<file path="src/rtl/alu_ctrl_pkg.sv">
// ---------------------------------------------------------------------------
// alu_ctrl_pkg
// Shared types and helpers for the ALU execute-stage sequencer:
//   opcode_t  - the 16 instruction opcodes (bits [15:12] of the instruction)
//   state_t   - sequencer states
//   FLAG_*    - bit positions inside the 3-bit flag register
//   sets_zvn  - opcode updates Z, N and V
//   sets_z    - opcode updates Z only (N and V retained)
// ---------------------------------------------------------------------------
package alu_ctrl_pkg;

  typedef enum logic [3:0] {
    OP_ADD    = 4'h0,
    OP_SUB    = 4'h1,
    OP_XOR    = 4'h2,
    OP_RED    = 4'h3,
    OP_SLL    = 4'h4,
    OP_SRA    = 4'h5,
    OP_ROR    = 4'h6,
    OP_PADDSB = 4'h7,
    OP_LW     = 4'h8,
    OP_SW     = 4'h9,
    OP_LHB    = 4'hA,
    OP_LLB    = 4'hB,
    OP_B      = 4'hC,
    OP_BR     = 4'hD,
    OP_PCS    = 4'hE,
    OP_HLT    = 4'hF
  } opcode_t;

  typedef enum logic [1:0] {
    IDLE  = 2'd0,
    ISSUE = 2'd1,
    DONE  = 2'd2,
    HALT  = 2'd3
  } state_t;

  localparam int FLAG_V = 2;
  localparam int FLAG_N = 1;
  localparam int FLAG_Z = 0;

  // Highest opcode that is executed on the ALU (LW/SW use the adder).
  localparam logic [3:0] LAST_ALU_OP = 4'h9;

  function automatic logic sets_zvn(input opcode_t op);
    case (op)
      OP_ADD, OP_SUB: sets_zvn = 1'b1;
      default:        sets_zvn = 1'b0;
    endcase
  endfunction

  function automatic logic sets_z(input opcode_t op);
    case (op)
      OP_XOR, OP_SLL, OP_SRA, OP_ROR: sets_z = 1'b1;
      default:                        sets_z = 1'b0;
    endcase
  endfunction

endpackage

</file>
<file path="src/rtl/alu_flag_reg.sv">
// ---------------------------------------------------------------------------
// alu_flag_reg
// Architectural V/N/Z flag register. Updated only when i_en is high, using
// the opcode class to decide which flags change.
// Ports:
//   clk, rst_n  - clock, async active-low reset (flags clear to 3'b000)
//   i_en        - capture enable (ALU result valid this edge)
//   i_opcode    - original (un-remapped) opcode of the operation
//   i_result    - ALU result
//   i_ovfl      - ALU adder overflow, only meaningful for ADD/SUB
//   o_flags     - [2]=V, [1]=N, [0]=Z
// ---------------------------------------------------------------------------
module alu_flag_reg
  import alu_ctrl_pkg::*;
(
  input  logic          clk,
  input  logic          rst_n,
  input  logic          i_en,
  input  opcode_t       i_opcode,
  input  logic [15:0]   i_result,
  input  logic          i_ovfl,
  output logic [2:0]    o_flags
);

  logic [2:0] r_flags;
  logic       w_zero;

  assign w_zero  = ~|i_result;
  assign o_flags = r_flags;

  // Flag register: ADD/SUB load all three, logic/shift ops load Z only.
  always_ff @(posedge clk or negedge rst_n) begin
    if (!rst_n) begin
      r_flags <= 3'b000;
    end else if (i_en) begin
      if (sets_zvn(i_opcode)) begin
        r_flags[FLAG_Z] <= w_zero;
        r_flags[FLAG_N] <= i_result[15];
        r_flags[FLAG_V] <= i_ovfl;
      end else if (sets_z(i_opcode)) begin
        r_flags[FLAG_Z] <= w_zero;
      end
    end
  end

endmodule

</file>
<file path="src/rtl/alu_exec_ctrl.sv">
// ---------------------------------------------------------------------------
// alu_exec_ctrl
// Multi-cycle execute-stage sequencer for the 16-bit ALU. Accepts one
// operation on the request channel, holds the ALU inputs for ALU_LAT cycles,
// captures the result and flags, then offers it on the response channel.
// Branch/immediate opcodes return an error response; HLT halts until reset.
// Ports:
//   clk, rst_n                      - clock, async active-low reset
//   req_valid/req_ready             - request handshake
//   req_opcode/req_op1/req_op2      - operation to execute
//   rsp_valid/rsp_ready             - response handshake
//   rsp_result/rsp_err              - captured result, error flag
//   alu_opcode/alu_op1/alu_op2      - registered ALU inputs
//   alu_result/alu_ovfl             - ALU outputs
//   flags                           - [2]=V, [1]=N, [0]=Z
//   halted                          - HLT executed
// ---------------------------------------------------------------------------
module alu_exec_ctrl
  import alu_ctrl_pkg::*;
#(
  parameter int ALU_LAT = 1
) (
  input  logic        clk,
  input  logic        rst_n,
  input  logic        req_valid,
  output logic        req_ready,
  input  logic [3:0]  req_opcode,
  input  logic [15:0] req_op1,
  input  logic [15:0] req_op2,
  output logic        rsp_valid,
  input  logic        rsp_ready,
  output logic [15:0] rsp_result,
  output logic        rsp_err,
  output logic [3:0]  alu_opcode,
  output logic [15:0] alu_op1,
  output logic [15:0] alu_op2,
  input  logic [15:0] alu_result,
  input  logic        alu_ovfl,
  output logic [2:0]  flags,
  output logic        halted
);

  localparam logic [2:0] CNT_INIT = 3'(ALU_LAT - 1);

  state_t      r_state;
  logic [2:0]  r_cnt;
  opcode_t     r_opcode;
  logic [3:0]  r_alu_opcode;
  logic [15:0] r_alu_op1;
  logic [15:0] r_alu_op2;
  logic [15:0] r_rsp_result;
  logic        r_rsp_err;
  logic        w_capture;

  // Last ISSUE cycle: the ALU output is sampled at this edge.
  assign w_capture = (r_state == ISSUE) && (r_cnt == 3'd0);

  // Handshake/status outputs are pure decodes of the state register.
  assign req_ready  = (r_state == IDLE);
  assign rsp_valid  = (r_state == DONE);
  assign halted     = (r_state == HALT);
  assign rsp_result = r_rsp_result;
  assign rsp_err    = r_rsp_err;
  assign alu_opcode = r_alu_opcode;
  assign alu_op1    = r_alu_op1;
  assign alu_op2    = r_alu_op2;

  // Sequencer FSM with its datapath registers.
  always_ff @(posedge clk or negedge rst_n) begin
    if (!rst_n) begin
      r_state      <= IDLE;
      r_cnt        <= 3'd0;
      r_opcode     <= OP_ADD;
      r_alu_opcode <= 4'h0;
      r_alu_op1    <= 16'h0000;
      r_alu_op2    <= 16'h0000;
      r_rsp_result <= 16'h0000;
      r_rsp_err    <= 1'b0;
    end else begin
      case (r_state)
        IDLE: begin
          if (req_valid) begin
            r_opcode <= opcode_t'(req_opcode);
            if (req_opcode <= LAST_ALU_OP) begin
              // LW/SW only need the address add from the ALU.
              r_alu_opcode <= (req_opcode >= 4'h8) ? 4'h0 : req_opcode;
              r_alu_op1    <= req_op1;
              r_alu_op2    <= req_op2;
              r_cnt        <= CNT_INIT;
              r_state      <= ISSUE;
            end else if (req_opcode == 4'hF) begin
              r_state <= HALT;
            end else begin
              // Not executable here: answer immediately, ALU inputs untouched.
              r_rsp_result <= 16'h0000;
              r_rsp_err    <= 1'b1;
              r_state      <= DONE;
            end
          end
        end
        ISSUE: begin
          if (w_capture) begin
            r_rsp_result <= alu_result;
            r_rsp_err    <= 1'b0;
            r_state      <= DONE;
          end else begin
            r_cnt <= r_cnt - 3'd1;
          end
        end
        DONE: begin
          if (rsp_ready) begin
            r_state <= IDLE;
          end
        end
        HALT: begin
          r_state <= HALT;
        end
        default: begin
          r_state <= IDLE;
        end
      endcase
    end
  end

  alu_flag_reg u_flag_reg (
    .clk      (clk),
    .rst_n    (rst_n),
    .i_en     (w_capture),
    .i_opcode (r_opcode),
    .i_result (alu_result),
    .i_ovfl   (alu_ovfl),
    .o_flags  (flags)
  );

endmodule

</file>
<file path="config.mk">
export PLATFORM = asap7
export DESIGN_NAME = alu_exec_ctrl
export DESIGN_NICKNAME = d
export VERILOG_FILES = /design/src/rtl/alu_ctrl_pkg.sv /design/src/rtl/alu_flag_reg.sv /design/src/rtl/alu_exec_ctrl.sv
export SDC_FILE = /design/constraint.sdc
export NUM_CORES = 1
export LEC_CHECK = 0
export BUFFER_PORTS_ARGS = -buffer_cell BUFx2_ASAP7_75t_R
export CORE_MARGIN = 0.75
export CORE_UTILIZATION = 45
export CORNER = TC
export CTS_CLUSTER_DIAMETER = 30
export CTS_CLUSTER_SIZE = 20
export DETAILED_ROUTE_END_ITERATION = 12
export PLACE_DENSITY = 0.7
export SLEW_MARGIN = 20
export SYNTH_ARGS = -nofsm -noshare
export SYNTH_HDL_FRONTEND = slang
export SYNTH_SLANG_ARGS = --single-unit
</file>
<file path="constraint.sdc">
# times in ps, capacitances in fF
create_clock -name clk -period 290 [get_ports clk]
set_clock_uncertainty 5 [all_clocks]
set_input_delay 0 -clock clk [delete_from_list [all_inputs] [get_ports clk]]
set_output_delay 0 -clock clk [all_outputs]
set_load 3 [all_outputs]
</file>
Word level (Yosys, flattened, before mapping):

Index checks and enable logic that the tools add are counted.

* add/subtract/negate cells: 1
* multiply operators: 0
* divide/modulo/power cells: 0
* $lt $le $gt $ge: 2
* equality and inequality tests: 16
* shift-type cells: 0
* multiplexer cells: 28
* bitwise logic cells: 0
* reductions and logical operators: 17

Operators by type and width (count)
* 2-to-1 mux 16 bit: 4
* case mux 16 bit (2 select lines): 1
* OR reduction 16 bit: 1
* equality test 4 x 3 -> 1 bit (second input constant): 3
* 2-to-1 mux 1 bit: 12
* 2-to-1 mux 3 bit: 3
* 2-to-1 mux 2 bit: 4
* inequality test 2 bit (second input constant): 4
* case mux 2 bit (4 select lines): 1
* inequality test 2 x 1 -> 1 bit (second input constant): 3
* case mux 3 bit (2 select lines): 1
* AND reduction 2 bit: 3
* AND reduction 3 bit: 2
* AND reduction 5 bit: 1
* equality test 2 bit (second input constant): 2
* equality test 4 x 1 -> 1 bit (second input constant): 1
* equality test 4 x 2 -> 1 bit (second input constant): 1
* equality test 4 bit (second input constant): 1
* >= comparator 4 bit (second input constant): 1
* less-or-equal comparator 4 bit (second input constant): 1
* zero test 4 bit: 1
* 2-to-1 mux 4 bit: 1
* AND reduction 4 bit: 1
* nonzero test 2 bit: 2
* other kinds (9): 9

* bits in registers: 65
* bits in latches: 0
* memory bits (writable): 0
* bits in read-only memories: 0
* bits of input ports: 57
* output and inout bits: 59
* logic and storage cells: 74
* memories: 0

Longest topological paths before layout:

* depth after elaboration: 8
* mapped depth: 6
* mapped depth without buffers: 4

Modules after synthesis:

From an unflattened synthesis, not the netlist that was laid out.

* cell total of the unflattened synthesis: 323
* area total of the unflattened synthesis: 45.446 sq um

By module, submodules not included
* alu_exec_ctrl: instances 1, cells an instance 296, area each 42.122 sq um, seq. area each 23.124 sq um
* alu_flag_reg: instances 1, cells an instance 27, area each 3.324 sq um, seq. area each 1.137 sq um

Least setup slack after synthesis:

Ideal clock, no wire load.

* kind: flip-flop to flip-flop
* start: register r_cnt[0]
* end: register r_rsp_result[10] (netlist: rsp_result[10])
* setup time: 21.1 ps
* arrival: 227.2 ps
* required time: 263.9 ps
* path slack: 36.7 ps
* stages on the path, launching flop included: 6
* path buffers: 1
* clock period less this slack: 253.3 ps
* path through: DFFASRHQNx1 > NAND3x1 > NOR2x2 > OAI21x1 > BUFx6f > AO32x2

* word-level cells in the longest chain between the ends: 4

Ends and longest elaborated chain
* start, declared: RTL line alu_exec_ctrl.sv:46 `logic [2:0] r_cnt;`
* start signal, assigned: RTL line alu_exec_ctrl.sv:107 `r_cnt <= r_cnt - 3'd1;`
* zero test 3 bit: RTL line alu_exec_ctrl.sv:56 `assign w_capture = (r_state == ISSUE) && (r_cnt == 3'd0);`
* logical AND 1 bit: RTL line alu_exec_ctrl.sv:56
* inequality test 2 x 1 -> 1 bit (no line)
* AND reduction 5 bit (no line)
* end signal, assigned: RTL line alu_exec_ctrl.sv:103 `r_rsp_result <= alu_result;`
* end, declared: RTL line alu_exec_ctrl.sv:51 `logic [15:0] r_rsp_result;`

Every way passes these cells.
A chain may end at the register's enable or synchronous reset.

Final worst setup path:

* start: register r_cnt[0]
* end: register r_rsp_result[4] (netlist: rsp_result[4])

The elaborated chain is that of the path after synthesis.

==> reports/qor.csv <==
metric,value,unit
nFillCells,479,
drive_gt1_share,52.2,%
slew_headroom,54.2,%
crit_path_start,r_cnt[0],
p_leak,49.6,nW
dp_hpwl,656,µm
r2r_end,rsp_result[4],
synthDistinctLibCells,27,
setup_viol,0,
netlist_area,42.8,µm²
ys_warn_count,1,
core,91.9,µm²
worstPathArrival,305,ps
viasPerCell,5.83,
overflow,0,
rsz0062_at_grt,no,
vdd_drop_max,6.06,mV
tns,0,ps
syn-mean-instance-area,0.149,µm²
final_core_util,75.6,%
powerDensity,18900,nW/µm²
worst_pin_slew,147,ps
htree_levels,3,
synth_seq_cells,64,
die_area,127,µm²
worstSetupStartpointType,flop,
layout_common_cells,"BUFx2, DFFASRHQNx1, TIEHIx1",
slowest_delay,85,ps
grt_pass1_vias,3676,
clk_path_buf_depth,2,
fmax,3760,MHz
root_buffer,BUFx2,
cts_tree,done,
crit_buf_inv,2,
wl_per_cell,1.57,µm
totalWireLength,1.12,mm
cts_sinks,64,
antenna_cells,0,
period_share,91.7,%
stdcell_count,715,
fin_nets,698,
slew_violations,0,
syn2layout_area_growth,62.3,%
min_from,req_opcode[3],
crit_end,rsp_result[4],
drcViolationCount,0,
synth_cells,288,
rr_worst_depth,6,
placed_area,54.8,µm²
final_common_cell,BUFx2,
hold_viol_final,0,
path_cells,NAND3x1 > NOR2x2 > OAI21x1 > BUFx6f > AO32x1 > BUFx2,
clk_pin_slew,31,ps
ys_seq_area_share,56.7,%
gp_congestion,0.561,
io_buffers,114,
num_rows,35,
r2r_slack,24,ps
grt_pass1_wl,1.63,mm
outcome,completed,
start_util,46.6,%
hold_class,input pin to flop,
dieHeight,11.2,µm
grt_max_degree,45,
period_needed,266,ps
criticalPathCategory,flop to flop,
end_kind,flop,
cp.required,329,ps
rr_startpoint,r_cnt[0],
place_ws,19.5,ps
ant_nets,0,
drtPass1Iterations,4,
drt-initial-drc-count,120,
path_delay_family,flip-flops,
die_w,11.2,µm
cp_slowest_cell,DFFASRHQNx1,
insertion_delay,61,ps
cts_buffers,9,
dp.cells,522,
io_pins,116,
fin_area,69.4,µm²
via_count,4171,
path_max_fanout,16,
cap_violations,0,
track_usage,9.91,%
setup_slack,24.0,ps
worst-path-stages,6,
-- final cells by class --
type	count	area, µm²	share of cell area, %
Clock buffer	14	1.52	2.18
Tap cell	70	2.04	2.94
Inverter	63	2.76	3.97
Timing Repair Buffer	299	22.1	31.8
Clock inverter	1	0.0729	0.105
Sequential cell	64	24.3	35.0
Tie cell	65	2.84	4.10
Multi-Input combinational cell	139	13.8	19.9
-- worst min-delay path: stages --
cell and delay [ps]:
BUFx2 13, BUFx2 22, BUFx2 22, INVx1 10, AO32x1 23
-- per-layer routing --
layer	track usage (%)	up-vias	routed length [µm]	part of all wire (%)
M7	0	-	0	0
M6	0	0	0	0
M5	3.05	0	44	3.9
M4	4.20	60	144	13
M3	19.3	346	551	49
M2	22.4	2170	378	34
M1	-	1595	-	-
-- metrics by stage --
step                      hold WS, ps  total power (W)
after floorplan                 -26.2         0.000886
after CTS                       -40.9          0.00127
after global routing             1.36          0.00136
after detailed placement         15.9          0.00105
after global placement           17.9          0.00104
final                            5.16          0.00131
-- state kept, by name, summed over array words and instances (netlist names) --
name,cells
alu_opcode,3
r_cnt,3
alu_op1,16
u_flag_reg.o_flags,3
rsp_err,1
rsp_result,16
r_opcode,4
alu_op2,16
r_state,2
-- cells in the mapped netlist, drive strengths merged --
library cell / number / area, µm²
AND2: 5 / 0.437
AOI21: 3 / 0.350
AOI221: 1 / 0.204
TIEHI: 1 / 0.0437
INV: 63 / 2.76
BUF: 20 / 1.84
NAND2: 7 / 0.612
AO32: 17 / 2.13
AOI22: 2 / 0.292
AO21: 37 / 3.24
OR5: 3 / 0.350
OA21: 7 / 0.714
DFFASRHQN: 64 / 24.3
AO221: 1 / 0.146
OR3: 2 / 0.175
OAI22: 1 / 0.146
AND3: 34 / 2.97
OR4: 4 / 0.408
AND4: 2 / 0.204
OAI21: 4 / 0.467
TIELO: 1 / 0.0437
NAND3: 2 / 0.321
NOR2: 7 / 0.671
-- what timing repair did --
| action | in CTS | in global routing |
|---|---|---|
| setup buffers | 0 | 1 |
| hold buffers | 110 | 67 |
| endpoints found under the hold margin | 95 | 36 |
| endpoints found under the setup margin | 0 | 6 |
| gates resized for setup | 0 | 0 |
-- cells by family after synthesis --
group           synth area share (%)
compound gates                  18.0
buf+inv                         10.7
flops                           56.7
other cells                    0.204
simple gates                    14.4
-- power by group --
group | leakage, nW | internal (W) | switching (W)
Combinational | 37.0 | 0.000312 | 0.000361
Clock | 1.92 | 0.0000902 | 0.0000894
Sequential | 10.7 | 0.000409 | 0.0000498
-- worst min path at each step --
| stage | depth (start not counted) | slack, ps | endpoint |
|---|---|---|---|
| 3_5_place_dp | 2 | 16 | r_state[1] |
| 6_report | 5 | 5 | alu_opcode[0] |
| 4_1_cts | 3 | -41 | alu_op2[15] |
| 5_1_grt | 5 | 1 | rsp_result[5] |
| 3_3_place_gp | 2 | 18 | r_state[1] |
| 2_1_floorplan | 0 | -26 | alu_op1[0] |
Power figures use the tool's default switching activity.
